--- src/rtl/glitc_program_ctrl_if.sv ---
// Wishbone slave bundle between the TISC register space and the GLITC sequencer.
// Latency: none (wires only).
// Backpressure: none; the slave acks every accepted strobe one cycle later.
//
// Signal names are taken from the slave's point of view:
//   cyc_i/stb_i/we_i, adr_i[3:0], dat_i[31:0], sel_i[3:0]  -> into the slave
//   dat_o[31:0], ack_o, err_o, rty_o                       <- out of the slave
interface glitc_program_ctrl_if;
    logic        cyc_i;
    logic        stb_i;
    logic        we_i;
    logic [3:0]  adr_i;
    logic [31:0] dat_i;
    logic [3:0]  sel_i;
    logic [31:0] dat_o;
    logic        ack_o;
    logic        err_o;
    logic        rty_o;

    modport slave (
        input  cyc_i, stb_i, we_i, adr_i, dat_i, sel_i,
        output dat_o, ack_o, err_o, rty_o
    );

    modport master (
        output cyc_i, stb_i, we_i, adr_i, dat_i, sel_i,
        input  dat_o, ack_o, err_o, rty_o
    );
endinterface

--- src/rtl/glitc_program_ctrl.sv ---
// Per-GLITC configuration sequencer: PROGRAM_B/INIT_B drive, INIT_B/DONE watch, gready flags.
// Latency: Wishbone ack one cycle after strobe; pad-to-FSM 2 sync cycles + 1 transition.
// Backpressure: none; back-to-back strobes are acked every other cycle.
//
// Ports: clk_i/rst_i (sync, active-high); wb = Wishbone slave (CTRL/STATUS at 0x0,
// STATE at 0x4); program_b_o/init_b_t_o drive the pads; init_b_i/done_i are async
// pad levels; gready_o[N]=1 means GLITC N is configured and usable on GLITCBUS.
module glitc_program_ctrl #(
    parameter int PROG_CYCLES      = 100,
    parameter int INIT_HOLD_CYCLES = 100,
    parameter int INIT_TIMEOUT     = 100000,
    parameter int LOAD_TIMEOUT     = 100000000
) (
    input  logic                clk_i,
    input  logic                rst_i,
    glitc_program_ctrl_if.slave wb,
    output logic [3:0]          program_b_o,
    output logic [3:0]          init_b_t_o,
    input  logic [3:0]          init_b_i,
    input  logic [3:0]          done_i,
    output logic [3:0]          gready_o
);

    localparam int MAX_A   = (PROG_CYCLES  > INIT_HOLD_CYCLES) ? PROG_CYCLES  : INIT_HOLD_CYCLES;
    localparam int MAX_B   = (INIT_TIMEOUT > LOAD_TIMEOUT)     ? INIT_TIMEOUT : LOAD_TIMEOUT;
    localparam int MAX_ALL = (MAX_A > MAX_B) ? MAX_A : MAX_B;
    localparam int CNT_W   = $clog2(MAX_ALL + 1);

    // Counters start at 0 on phase entry, so the last cycle of a phase is LIMIT-1.
    localparam logic [CNT_W-1:0] PROG_LAST = CNT_W'(PROG_CYCLES - 1);
    localparam logic [CNT_W-1:0] HOLD_LAST = CNT_W'(INIT_HOLD_CYCLES - 1);
    localparam logic [CNT_W-1:0] INIT_LAST = CNT_W'(INIT_TIMEOUT - 1);
    localparam logic [CNT_W-1:0] LOAD_LAST = CNT_W'(LOAD_TIMEOUT - 1);

    typedef enum logic [2:0] {
        ST_IDLE      = 3'd0,
        ST_PROG      = 3'd1,
        ST_INIT_HOLD = 3'd2,
        ST_WAIT_INIT = 3'd3,
        ST_LOADING   = 3'd4,
        ST_READY     = 3'd5,
        ST_ERROR     = 3'd6
    } state_t;

    state_t           state_q [4];
    state_t           state_d [4];
    logic [CNT_W-1:0] cnt_q   [4];
    logic [CNT_W-1:0] cnt_d   [4];
    logic [3:0]       err_q, err_d;

    logic [3:0] init_meta, init_sync;
    logic [3:0] done_meta, done_sync;

    logic        ack_q;
    logic [31:0] dat_q;
    logic [31:0] rdata;
    logic        req;
    logic [3:0]  start;
    logic [3:0]  busy;

    // Address/data bits that carry no register meaning.
    logic unused_bits;
    assign unused_bits = ^{wb.dat_i[31:4], wb.sel_i[3:1], wb.adr_i[1:0]};

    // A strobe held through its own ack cycle is not a new request.
    assign req   = wb.cyc_i & wb.stb_i & ~ack_q;
    assign start = (req && wb.we_i && (wb.adr_i[3:2] == 2'd0) && wb.sel_i[0]) ?
                   wb.dat_i[3:0] : 4'h0;

    always_comb begin
        for (int n = 0; n < 4; n++) begin
            state_d[n] = state_q[n];
            cnt_d[n]   = cnt_q[n];
            err_d[n]   = err_q[n];
            if (start[n]) begin
                state_d[n] = ST_PROG;
                cnt_d[n]   = '0;
                err_d[n]   = 1'b0;
            end else begin
                case (state_q[n])
                    ST_PROG: begin
                        if (cnt_q[n] == PROG_LAST) begin
                            state_d[n] = ST_INIT_HOLD;
                            cnt_d[n]   = '0;
                        end else begin
                            cnt_d[n] = cnt_q[n] + CNT_W'(1);
                        end
                    end
                    ST_INIT_HOLD: begin
                        if (cnt_q[n] == HOLD_LAST) begin
                            state_d[n] = ST_WAIT_INIT;
                            cnt_d[n]   = '0;
                        end else begin
                            cnt_d[n] = cnt_q[n] + CNT_W'(1);
                        end
                    end
                    // Pin success is tested before the timeout so it wins a tie.
                    ST_WAIT_INIT: begin
                        if (init_sync[n]) begin
                            state_d[n] = ST_LOADING;
                            cnt_d[n]   = '0;
                        end else if (cnt_q[n] == INIT_LAST) begin
                            state_d[n] = ST_ERROR;
                            cnt_d[n]   = '0;
                            err_d[n]   = 1'b1;
                        end else begin
                            cnt_d[n] = cnt_q[n] + CNT_W'(1);
                        end
                    end
                    ST_LOADING: begin
                        if (done_sync[n]) begin
                            state_d[n] = ST_READY;
                            cnt_d[n]   = '0;
                        end else if (cnt_q[n] == LOAD_LAST) begin
                            state_d[n] = ST_ERROR;
                            cnt_d[n]   = '0;
                            err_d[n]   = 1'b1;
                        end else begin
                            cnt_d[n] = cnt_q[n] + CNT_W'(1);
                        end
                    end
                    // DONE dropping means the GLITC was reconfigured or upset.
                    ST_READY: begin
                        if (!done_sync[n]) state_d[n] = ST_IDLE;
                    end
                    ST_IDLE, ST_ERROR: ;
                    default: state_d[n] = ST_IDLE;
                endcase
            end
        end
    end

    always_comb begin
        program_b_o = 4'hF;
        init_b_t_o  = 4'hF;
        gready_o    = 4'h0;
        busy        = 4'h0;
        for (int n = 0; n < 4; n++) begin
            program_b_o[n] = (state_q[n] != ST_PROG);
            init_b_t_o[n]  = (state_q[n] != ST_PROG) && (state_q[n] != ST_INIT_HOLD);
            gready_o[n]    = (state_q[n] == ST_READY);
            busy[n]        = (state_q[n] == ST_PROG)      || (state_q[n] == ST_INIT_HOLD) ||
                             (state_q[n] == ST_WAIT_INIT) || (state_q[n] == ST_LOADING);
        end
    end

    always_comb begin
        rdata = '0;
        case (wb.adr_i[3:2])
            2'd0: rdata = {12'h000, busy, err_q, init_sync, done_sync, gready_o};
            2'd1: begin
                for (int n = 0; n < 4; n++) rdata[4*n +: 3] = state_q[n];
            end
            default: rdata = '0;
        endcase
    end

    always_ff @(posedge clk_i) begin
        if (rst_i) begin
            for (int n = 0; n < 4; n++) begin
                state_q[n] <= ST_IDLE;
                cnt_q[n]   <= '0;
            end
            err_q     <= 4'h0;
            init_meta <= 4'h0;
            init_sync <= 4'h0;
            done_meta <= 4'h0;
            done_sync <= 4'h0;
            ack_q     <= 1'b0;
            dat_q     <= '0;
        end else begin
            for (int n = 0; n < 4; n++) begin
                state_q[n] <= state_d[n];
                cnt_q[n]   <= cnt_d[n];
            end
            err_q     <= err_d;
            init_meta <= init_b_i;
            init_sync <= init_meta;
            done_meta <= done_i;
            done_sync <= done_meta;
            ack_q     <= wb.cyc_i & wb.stb_i & ~ack_q;
            dat_q     <= req ? rdata : 32'h0;
        end
    end

    assign wb.ack_o = ack_q;
    assign wb.dat_o = dat_q;
    assign wb.err_o = 1'b0;
    assign wb.rty_o = 1'b0;

endmodule

--- src/flat_wrapper.sv ---
// flat-port wrapper written by rule: the top's interface ports become plain ports
module glitc_program_ctrl_flat 
#(
    parameter int PROG_CYCLES      = 100,
    parameter int INIT_HOLD_CYCLES = 100,
    parameter int INIT_TIMEOUT     = 100000,
    parameter int LOAD_TIMEOUT     = 100000000
)
  (clk_i, rst_i, program_b_o, init_b_t_o, init_b_i, done_i, gready_o, wb_cyc_i, wb_stb_i, wb_we_i, wb_adr_i, wb_dat_i, wb_sel_i, wb_dat_o, wb_ack_o, wb_err_o, wb_rty_o);
  glitc_program_ctrl_if wb_i ();
  input  logic clk_i;
  input  logic rst_i;
  output logic [3:0] program_b_o;
  output logic [3:0] init_b_t_o;
  input  logic [3:0] init_b_i;
  input  logic [3:0] done_i;
  output logic [3:0] gready_o;
  input wire logic [$bits(wb_i.cyc_i)-1:0] wb_cyc_i;
  input wire logic [$bits(wb_i.stb_i)-1:0] wb_stb_i;
  input wire logic [$bits(wb_i.we_i)-1:0] wb_we_i;
  input wire logic [$bits(wb_i.adr_i)-1:0] wb_adr_i;
  input wire logic [$bits(wb_i.dat_i)-1:0] wb_dat_i;
  input wire logic [$bits(wb_i.sel_i)-1:0] wb_sel_i;
  output wire logic [$bits(wb_i.dat_o)-1:0] wb_dat_o;
  output wire logic [$bits(wb_i.ack_o)-1:0] wb_ack_o;
  output wire logic [$bits(wb_i.err_o)-1:0] wb_err_o;
  output wire logic [$bits(wb_i.rty_o)-1:0] wb_rty_o;
  assign wb_i.cyc_i = wb_cyc_i;
  assign wb_i.stb_i = wb_stb_i;
  assign wb_i.we_i = wb_we_i;
  assign wb_i.adr_i = wb_adr_i;
  assign wb_i.dat_i = wb_dat_i;
  assign wb_i.sel_i = wb_sel_i;
  assign wb_dat_o = wb_i.dat_o;
  assign wb_ack_o = wb_i.ack_o;
  assign wb_err_o = wb_i.err_o;
  assign wb_rty_o = wb_i.rty_o;
  glitc_program_ctrl #(.PROG_CYCLES(PROG_CYCLES), .INIT_HOLD_CYCLES(INIT_HOLD_CYCLES), .INIT_TIMEOUT(INIT_TIMEOUT), .LOAD_TIMEOUT(LOAD_TIMEOUT)) u_core (.clk_i(clk_i), .rst_i(rst_i), .wb(wb_i), .program_b_o(program_b_o), .init_b_t_o(init_b_t_o), .init_b_i(init_b_i), .done_i(done_i), .gready_o(gready_o));
endmodule
--- config.mk ---
export PLATFORM = ihp-sg13g2
export DESIGN_NAME = glitc_program_ctrl_flat
export DESIGN_NICKNAME = d
export VERILOG_FILES = /design/src/rtl/glitc_program_ctrl_if.sv /design/src/rtl/glitc_program_ctrl.sv /design/src/flat_wrapper.sv
export SDC_FILE = /design/constraint.sdc
export NUM_CORES = 1
export LEC_CHECK = 0
export BUFFER_PORTS_ARGS = -buffer_cell sg13g2_buf_4
export CORE_MARGIN = 17
export CORE_UTILIZATION = 45
export DETAILED_ROUTE_END_ITERATION = 8
export GPL_TIMING_DRIVEN = 0
export PLACE_DENSITY = 0.78
export SLEW_MARGIN = 20
export SYNTH_ARGS = -nofsm -noshare
export SYNTH_HDL_FRONTEND = slang
export SYNTH_SLANG_ARGS = --single-unit
export TNS_END_PERCENT = 10
--- constraint.sdc ---
create_clock -name clk_i -period 1.5 [get_ports clk_i]
set_clock_uncertainty 0.2 [all_clocks]
set_input_delay 0.3 -clock clk_i [delete_from_list [all_inputs] [get_ports clk_i]]
set_output_delay 0.3 -clock clk_i [all_outputs]
set_load 0.05 [all_outputs]
==> results of run 1 <==
[repair_timing]
item                       CTS  global route
hold buffers                15             0
hold endpoints to repair    14             0
resized for setup          207            99
setup endpoints to repair  146           148
setup buffers               58            52
pin swaps                   98            79
[per-layer routing]
layer   vias up  global-route usage  part of all wire  wire, µm
Metal3      475              0.1318              0.39     14920
Metal4        8            0.001821             0.064      2445
Metal2     4147              0.2435              0.54     20620
Metal5        -                   0           0.00045        17
Metal1     4619                   -                 -         -
[synth_stat cells]
library cell,n
dfrbpq_1,161
nor2_1,132
nand2_1,92
o21ai_1,61
buf_1,59
a21oi_1,57
nand4_1,56
xor2_1,54
nand3_1,50
and2_1,40
nor2b_1,38
nor3_1,36
inv_1,32
buf_2,31
xnor2_1,23
nand2b_1,22
and4_1,19
nor4_1,15
nand3b_1,14
or2_1,13
a221oi_1,11
a22oi_1,11
and3_1,11
nor4_2,11
or4_1,11
or3_1,10
a21o_1,7
buf_4,7
buf_8,7
mux2_1,5
nor2_2,5
a21oi_2,3
and3_2,3
nand2_2,3
nor3_2,3
buf_16,1
tiehi,1
tielo,1
[flip-flops by register name, indices dropped and copies added (netlist names)]
signal and cells:
u_core.cnt_q 108, u_core.wb.dat_o 20, u_core.err_q 4, u_core.init_meta 4, u_core.init_sync 4, u_core.done_sync 4
u_core.state_q 12, u_core.done_meta 4, u_core.wb.ack_o 1
[power breakdown]
| group | switching, mW | internal, mW |
|---|---|---|
| clock network | 1.46 | 3.17 |
| registers | 0.0260 | 5.90 |
| logic | 0.508 | 0.450 |
| total | 1.99 | 9.52 |
[worst max-delay path by stage]
stage / startpoint / slack, ns / cells after the start / to
global route: u_core.cnt_q[0][102] / -0.27 / 9 / u_core.state_q[3][2]
global placement: wb_cyc_i / -0.36 / 9 / u_core.cnt_q[0][95]
finish: u_core.cnt_q[0][102] / -0.22 / 9 / u_core.state_q[3][2]
floorplan: u_core.cnt_q[0][0] / -0.06 / 9 / u_core.cnt_q[0][25]
detailed placement: wb_cyc_i / -0.72 / 10 / u_core.cnt_q[0][3]
CTS: u_core.state_q[0][1] / -0.20 / 11 / u_core.cnt_q[0][22]
[worst max-delay path: cells and delay by family (launching register included)]
family                 cells  cell delay, ns
buffers and inverters      3            0.29
DFF                        1            0.18
and+or+nand+nor            4            0.69
AOI/OAI and AO/OA          2            0.21
[layout make-up]
class                           count  area share
Clock buffer                       50     0.06369
Sequential cell                   161      0.3354
Tie cell                          175     0.05352
Multi-Input combinational cell    816      0.3638
Buffer                             95     0.05367
Inverter                           32    0.008028
Clock inverter                      1   0.0002294
Timing Repair Buffer              210      0.1216
[kinds of logic after synthesis]
group,Yosys count,synth area share
AOI/OAI and AO/OA,150,0.08573
xor gates and xnor gates,77,0.06466
buffers and inverters,137,0.06917
DFF,161,0.4563
muxes,5,0.005248
other,2,0.0008397
and+or+nand+nor,584,0.3181
[metrics by stage]
stage	utilization	hold WS [ns]
after floorplan	-	0.04636
after global placement	0.5120	0.04930
after detailed placement	0.5188	0.05187
after CTS	0.6068	0.05358
after global routing	0.6301	0.05926
final	0.6301	0.05751
==> out/results.txt, run 1 <==
Post-route ant nets: 0
Max Slew Vio Count: 0
CP max stage delay: 0.25 ns
CTS buffer count: 49
R2r startpoint: u_core.cnt_q[0][102]
Critical path required time: 1.54 ns
DRC: 0
Post-placement cell area: 19540 µm²
Die width: 230.0 µm
R2R Setup Slk: -0.22 ns
Max Fclk: 0.5821 GHz
Area occupied by multi-input gates: 8635 µm²
First drt pass iteration count: 4
Root Driver: buf_8
Synth warn: 1
HP Class: reg2reg
Rows: 51
Worst skew pair latency: 0.37 ns
Fin. Hold Viols: 0
Fin cells: 1540
# clock sinks: 161
Io pins: 100
Most frequent CP cell: buf_8
Unique masters post-synth: 38
Finish-stage setup viols: 121
Maximum VDD drop: 11790 µV
Hold Crit Depth: 1
DP Worst Slack: -0.7229 ns
Via Count: 9249
Placed Cells: 1375
Run status: finished, violations left
Pwr Total: 11.51 mW
PwrDens: 485.1 nW/µm²
Worst path cell trace: buf_8 > nor4_2 > nand4_1 > or4_1 > buf_8 > a221oi_1 > buf_2 > nor2b_2 > o21ai_1
Most frequent cells in the layout: tiehi, dfrbpq_1, buf_1, nor2_1, buf_8
Core Area: 37660 µm²
Crit-path slowest cell: or4_1
Final min period: 1.718 ns
Synth area leaders: dfrbpq_1, nor2_1, xor2_1, nand2_1, nand4_1
Port Buf Inserts: 51
R2R depth: 9
Grt ovf: 0
Violated checks: max-fanout violations, negative setup slack
Vias per inst: 6.006
Die area: 52900 µm²
Hold Path Origin: u_core.done_meta[0]
CTS tree: built
Cell taking the most area after synthesis: dfrbpq_1
Setup slack after layout: -0.2179 ns
Synthesized area per cell: 15.49 µm²
Die Height: 230.0 µm
Initial antenna violation count: 0
Avg WL per Cell: 24.68 µm
Number of max-cap violations: 0
Clock-pin slew on the worst setup and hold paths: 0.03 ns
Crit end category: register
#FFs+latches synth: 161
Diode count: 0
Rel. slew slack: 0.8834
# fillers: 1847
Max-fanout violation count: 1
Post-route cell area: 23730 µm²
H-tree Lvls: 5
Commonest non-fill, non-tap cell in the layout: tiehi
Arrival @ worst endpoint: 1.76 ns
Post-synthesis instance total: 1116
Area delta synth->final: 37.29%
Hold path endpoint: u_core.done_sync[0]
Worst-path fanout max: 4
WS Path Type: reg2reg
First-pass GRT wire length: 57450 µm
Synth top area share: 0.4563
RSZ-0062 raised after global routing: true
Final HPWL DP: 25540 µm
Share of layout cells above drive strength 1: 0.2461
Worst-Margin Slew: 0.2923 ns
Number of global-route vias before repair: 8827
Nets: 1593
Worst flop-to-flop path endpoint: u_core.state_q[3][2]
TNS Setup: -9.521 ns
Final Wtd Congestion: 0.5120
Leakage: 1061 nW
Syn Std Cell Area: 17290 µm²
1st-iter DRT viols: 780
FF/Latch Area: 7960 µm²
Maximum number of pins on one net before global-route repair: 17
Longest Clk Path Bufs: 3
Initial Util: 0.4590
Final Cycle Share: 1.145
Routed WL: 38000 µm
GRT Resource Usage Total: 0.09127
Register area share after synthesis: 0.4563
Well tap count: 0
Critical Path Start Type: register
No activity file was read; power rests on OpenSTA's default activity.
==> inputs of run 2 (changes only) <==
- ABC_AREA: default -> 1
- PLACE_DENSITY: 0.78 -> 0.79
==> out/results.txt, run 2 <==
Initial antenna violation count: 0 (unchanged)
Nets: 1631 (+2.4%)
#FFs+latches synth: 161 (unchanged)
Max-fanout violation count: 1 (unchanged)
# clock sinks: 161 (unchanged)
Synthesized area per cell: 14.01 µm² (-9.5%)
Critical path required time: 1.54 ns (about the same)
Rel. slew slack: 0.8647 (-0.01877)
NetSw: 2.783 mW (+40%)
Post-placement cell area: 18250 µm² (-6.6%)
Longest Clk Path Bufs: 3 (unchanged)
Unique masters post-synth: 34 (-11%)
Max Fclk: 0.5255 GHz (-9.7%)
Wire length on Metal4: 2609 µm (+6.7%)
Worst flop-to-flop path endpoint: u_core.cnt_q[0][21]
Maximum number of pins on one net before global-route repair: 17 (unchanged)
Routed WL: 35290 µm (-7.1%)
Worst-Margin Slew: 0.3394 ns (+0.04706 ns)
Placed Cells: 1381 (+0.44%)
Synth warn: 1 (unchanged)
HP Class: in2reg
Max FFs per register: 108 (unchanged)
Cell taking the most area after synthesis: dfrbpq_1
Initial Util: 0.4600 (+0.0009869)
Die area: 49610 µm² (-6.2%)
Hold Crit Depth: 5 (+4)
Metal3 wire length: 13560 µm (-9.1%)
Max layer used: Metal5
Grt ovf: 0 (unchanged)
Share of layout cells above drive strength 1: 0.2725 (+0.02639)
Die Height: 222.7 µm (-3.2%)
R2r startpoint: u_core.state_q[0][2]
Biggest register: u_core.cnt_q
Final Cycle Share: 1.269 (+0.1233)
Clock-pin slew on the worst setup and hold paths: 0.03 ns (about the same)
Post-route cell area: 22140 µm² (-6.7%)
Crit-path slowest cell: dfrbpq_2
Post-synthesis instance total: 1144 (+2.5%)
Most frequent cells in the layout: tiehi, buf_1, nor2_1, inv_1, dfrbpq_1
Worst-path fanout max: 4 (unchanged)
PwrDens: 574.2 nW/µm² (+18%)
R2R Setup Slk: -0.40 ns (-0.18 ns)
1st-iter DRT viols: 641 (-18%)
Root Driver: buf_8
CTS tree: built
Diode count: 0 (unchanged)
Reg power frac: 0.480 (-0.034)
First drt pass iteration count: 4 (unchanged)
Core Area: 34850 µm² (-7.5%)
Number of max-cap violations: 0 (unchanged)
Min Hold Slack: 0.02308 ns (-0.03443 ns)
Gate power share: 0.158 (+0.075)
First-pass GRT wire length: 54450 µm (-5.2%)
R2R depth: 16 (+7)
Critical Path Start Type: register
Arrival @ worst endpoint: 1.95 ns (+0.19 ns)
Internal Dissipation: 9.928 mW (+4.3%)
Syn Std Cell Area: 16030 µm² (-7.3%)
Synth top area share: 0.4920 (+0.03575)
Count leader, synth: nor2_1
Setup slack after layout: -0.4029 ns (-0.1850 ns)
Maximum VDD drop: 12340 µV (+4.7%)
Avg WL per Cell: 22.36 µm (-9.4%)
Register area share after synthesis: 0.4920 (+0.03575)
Final Wtd Congestion: 0.4911 (-4.1%)
Post-route ant nets: 0 (unchanged)
Well tap count: 0 (unchanged)
Sw Share: 0.2189 (+0.04568)
Area delta synth->final: 38.10%
Via Count: 8979 (-2.9%)
GRT Resource Usage Total: 0.09259 (+0.001318)
Commonest non-fill, non-tap cell in the layout: tiehi
Rows: 49 (-3.9%)
WS Path Type: reg2reg
Leakage: 940.6 nW (-11%)
Top FF cell, synth: dfrbpq_1
Util after Layout: 0.6352 (+0.005055)
DRC: 0 (unchanged)
Final min period: 1.903 ns (+0.1850 ns)
DP Worst Slack: -0.6688 ns (+0.05408 ns)
CTS buffer count: 49 (unchanged)
Worst path cell trace: inv_4 > nor2_2 > inv_2 > nor2_2 > nor2_2 > nand2_2 > inv_4 > nor3_2 > nand2_2 > nor3_2 > nand3b_1 > buf_1 > nor3_2 > buf_2 > nor2_2 > nor3_2
Finish-stage setup viols: 110 (-9.1%)
Worst skew pair latency: 0.37 ns (about the same)
H-tree Lvls: 5 (unchanged)
Number of global-route vias before repair: 8702 (-1.4%)
Synth area leaders: dfrbpq_1, nor2_1, inv_1, nor3_1, nand2_1
Port Buf Inserts: 51 (unchanged)
CP max stage delay: 0.21 ns (-0.04 ns)
Synth cell count leaders: nor2_1, inv_1, dfrbpq_1
Final HPWL DP: 23860 µm (-6.6%)
Run status: finished, violations left
Clock power frac: 0.362 (-0.040)
Fin cells: 1578 (+2.5%)
Io pins: 100 (unchanged)
Fin. Hold Viols: 0 (unchanged)
Max Slew Vio Count: 0 (unchanged)
TNS Setup: -15.94 ns (-6.419 ns)
Pwr Total: 12.71 mW (+10%)
Vias per inst: 5.690 (-5.3%)
Crit end category: register
Violated checks: max-fanout violations, negative setup slack
Hold Path Origin: wb_dat_i[1]
Die width: 222.7 µm (-3.2%)
Hold path endpoint: u_core.state_q[1][0]
WL Metal2: 19100 µm (-7.4%)
RSZ-0062 raised after global routing: true
==> run 2: cell types whose count changed after synthesis, sizes merged, moves of 18 or more <==
cell	before	now
o21ai	61	35
xnor2	23	2
buf	105	37
and2	40	5
a21oi	60	78
nor3	39	106
nand4	56	25
inv	32	180
nand2	95	128
xor2	54	0
nor2	137	202
and4	19	1
==> run 2: layout make-up <==
class / instances / area (µm²)
flip-flops and latches: 161 / 7947
tie cells: 175 / 1270
inverters: 180 / 1147
repair buffers: 210 / 2232
plain buffers: 37 / 388.3
fillers: 1734 / 12710
multi-input cells: 764 / 7637
clock buffers: 50 / 1511
clock inverters: 1 / 5.443
==> run 2: critical path: cells and delay by family, from the launching register on <==
kind                   cells  cell delay, ns
AND/OR/NAND/NOR           11            1.02
buffers and inverters      5            0.35
flip-flops                 1            0.21
==> run 2: routing by layer <==
metal | up-vias | track usage
Metal2 | 3988 | 0.2459
Metal3 | 392 | 0.1325
Metal1 | 4597 | -
Metal4 | 2 | 0.004611
Metal5 | - | 0
==> run 2: power groups by stage <==
stage | sequential, mW | combinational, mW | clock, mW
floorplan | 6.11 | 1.05 | 0
global placement | 6.12 | 1.42 | 0
detailed placement | 6.12 | 1.48 | 0
CTS | 6.09 | 1.84 | 4.64
global route | 6.11 | 2.18 | 4.83
finish | 6.10 | 2.01 | 4.60
==> run 2: how the worst max path moves through the flow <==
stage                               startpoint                  end  depth (start not counted)
after global placement                wb_stb_i   u_core.cnt_q[0][1]                         12
final                     u_core.state_q[0][2]  u_core.cnt_q[0][21]                         16
after CTS                 u_core.state_q[0][0]  u_core.cnt_q[0][23]                         16
after detailed placement           wb_adr_i[2]  u_core.cnt_q[0][87]                         11
after global routing      u_core.state_q[0][2]  u_core.cnt_q[0][26]                         16
after floorplan           u_core.state_q[0][0]  u_core.cnt_q[0][22]                         17
==> run 2: kinds of logic (layout without fill, tap and decap cells) <==
kind of cell,Yosys count,in the layout,synth area share
flip-flops,161,161,0.4920
other,2,175,0.0009055
AND/OR/NAND/NOR,614,614,0.3343
buffers and inverters,217,478,0.08093
AO/OA/AOI/OAI,148,148,0.09005
XOR/XNOR,2,2,0.001811
==> run 2: timing repair <==
item | in CTS | in global routing
cloned | 0 | 0
hold buffers | 12 | 0
setup buffers | 113 | 26
setup endpoints to repair | 139 | 134
resized for setup | 175 | 104
endpoints found under the hold margin | 13 | 0
pin swaps | 56 | 63
==> inputs of run 3 (changes only) <==
- BUFFER_PORTS_ARGS: -buffer_cell sg13g2_buf_4 -> default
- CAP_MARGIN: default -> 20
- DONT_BUFFER_PORTS: default -> 1
- PLACE_DENSITY: 0.79 -> 0.75
- REMOVE_ABC_BUFFERS: default -> 1
==> out/results.txt, run 3 (synthesis gave the netlist of run 2 again) <==
Hold Crit Depth: 6 (+1)
HP Class: in2reg
Leakage: 987.6 nW (+5.0%)
Rows: 49 (unchanged)
Number of max-cap violations: 0 (unchanged)
Number of global-route vias before repair: 8347 (-4.1%)
Critical path required time: 1.55 ns (about the same)
Min Hold Slack: 0.01315 ns (-0.009938 ns)
Worst flop-to-flop path endpoint: u_core.cnt_q[0][26]
Metal3 wire length: 13820 µm (+1.9%)
# clock sinks: 161 (unchanged)
Post-route cell area: 21200 µm² (-4.2%)
Post-placement cell area: 17130 µm² (-6.1%)
DRC: 0 (unchanged)
Longest Clk Path Bufs: 3 (unchanged)
Setup slack after layout: -0.5041 ns (-0.1012 ns)
Diode count: 0 (unchanged)
RSZ-0062 raised after global routing: true
Root Driver: buf_8
Fin. Hold Viols: 0 (unchanged)
Wire length on Metal4: 2458 µm (-5.8%)
PwrDens: 601.3 nW/µm² (+4.7%)
H-tree Lvls: 5 (unchanged)
Max FFs per register: 108 (unchanged)
Max Slew Vio Count: 0 (unchanged)
Crit end category: register
Via Count: 8617 (-4.0%)
Initial antenna violation count: 0 (unchanged)
Port Buf Inserts: 0 (-100%)
1st-iter DRT viols: 515 (-20%)
Final HPWL DP: 23070 µm (-3.3%)
CTS tree: built
Worst-Margin Slew: 0.5792 ns (+0.2399 ns)
Util after Layout: 0.6084 (-0.02676)
Maximum number of pins on one net before global-route repair: 26 (+9)
Arrival @ worst endpoint: 2.06 ns (+0.11 ns)
Rel. slew slack: 0.7690 (-0.09567)
Routed WL: 34260 µm (-2.9%)
GRT Resource Usage Total: 0.08918 (-0.003414)
First drt pass iteration count: 5 (+1)
Hold Path Origin: wb_we_i
Most frequent cells in the layout: tiehi, nor2_1, dfrbpq_1, inv_1, buf_1
Finish-stage setup viols: 127 (+15%)
R2r startpoint: u_core.state_q[0][0]
Final Cycle Share: 1.336 (+0.06749)
Biggest register: u_core.cnt_q
WS Path Type: reg2reg
Max Fclk: 0.4990 GHz (-5.1%)
Critical Path Start Type: register
Grt ovf: 0 (unchanged)
Max-fanout violation count: 1 (unchanged)
Clock-pin slew on the worst setup and hold paths: 0.02 ns (about the same)
Vias per inst: 5.799 (+1.9%)
Io pins: 100 (unchanged)
Worst skew pair latency: 0.37 ns (about the same)
Core Area: 34850 µm² (unchanged)
Post-route ant nets: 0 (unchanged)
Hold path endpoint: u_core.state_q[1][0]
Avg WL per Cell: 23.05 µm (+3.1%)
Maximum VDD drop: 7619 µV (-38%)
Die area: 49610 µm² (unchanged)
First-pass GRT wire length: 52290 µm (-4.0%)
WL Metal2: 17980 µm (-5.9%)
Run status: finished, violations left
R2R Setup Slk: -0.50 ns (-0.10 ns)
Area delta synth->final: 32.28%
Commonest non-fill, non-tap cell in the layout: tiehi
Violated checks: max-fanout violations, negative setup slack
Final Wtd Congestion: 0.4837 (-1.5%)
R2R depth: 17 (+1)
Well tap count: 0 (unchanged)
Final min period: 2.004 ns (+0.1012 ns)
Initial Util: 0.4600 (unchanged)
Die Height: 222.7 µm (unchanged)
Die width: 222.7 µm (unchanged)
Nets: 1540 (-5.6%)
Share of layout cells above drive strength 1: 0.2530 (-0.01947)
Worst-path fanout max: 4 (unchanged)
TNS Setup: -26.66 ns (-10.72 ns)
CTS buffer count: 49 (unchanged)
## run 3: worst max-delay path by stage
stage / slack [ns] / cells past startpoint / startpoint / endpoint
finish: -0.50 / 17 / u_core.state_q[0][0] / u_core.cnt_q[0][26]
global route: -0.63 / 17 / u_core.state_q[0][0] / u_core.cnt_q[0][26]
CTS: -0.47 / 15 / u_core.state_q[0][0] / u_core.cnt_q[0][23]
detailed placement: -1.14 / 15 / u_core.state_q[3][2] / u_core.cnt_q[0][88]
global placement: -1.12 / 13 / u_core.state_q[3][2] / u_core.cnt_q[0][89]
floorplan: -0.62 / 13 / u_core.state_q[3][2] / u_core.cnt_q[0][89]
## run 3: critical path, stage by stage, from the launching register on
cell,delay [ns]
dfrbpq_2,0.20
inv_4,0.03
nor2_2,0.06
nand2_2,0.18
nand2_2,0.13
inv_8,0.06
nand2_2,0.05
inv_4,0.04
nor3_2,0.13
nand2_2,0.08
nor3_2,0.10
nand3b_1,0.12
buf_1,0.09
nor2_2,0.11
inv_4,0.05
nor3_2,0.13
nor2_2,0.06
nor2_2,0.04
## run 3: cell type report
type | instances | area (µm²)
clock buffers | 49 | 1504
clock inverters | 1 | 5.443
fillers | 1768 | 13650
inverters | 180 | 1174
multi-input cells | 764 | 7619
flip-flops and latches | 161 | 7938
tie cells | 175 | 1270
repair buffers | 156 | 1695
## run 3: per-layer routing
metal	GRT usage	vias to the layer above
Metal1	-	4412
Metal2	0.2286	3841
Metal3	0.1341	362
Metal4	0.004522	2
Metal5	0	-
## run 3: report_power, final
| group | internal [mW] | switching [mW] |
|---|---|---|
| registers | 6.02 | 0.0916 |
| logic | 0.772 | 1.27 |
| clock network | 3.16 | 1.43 |
| total | 9.95 | 2.80 |
## run 3: what timing repair did
action,4_1_cts,5_1_grt
gates resized for setup,216,100
setup buffers,91,41
endpoints found under the hold margin,36,1
pin swaps,48,70
hold buffers,16,1
endpoints found under the setup margin,140,150
## run 3: per-stage QoR
| step | power [mW] | setup slack, ns | instances |
|---|---|---|---|
| 6_report | 12.75 | -0.5041 | 1486 |
| 5_1_grt | 13.17 | -0.6280 | 1486 |
| 4_1_cts | 12.53 | -0.4706 | 1454 |
| 3_5_place_dp | 7.416 | -1.139 | 1299 |
| 3_3_place_gp | 7.335 | -1.118 | 1280 |
| 2_1_floorplan | 7.052 | -0.6185 | 1280 |
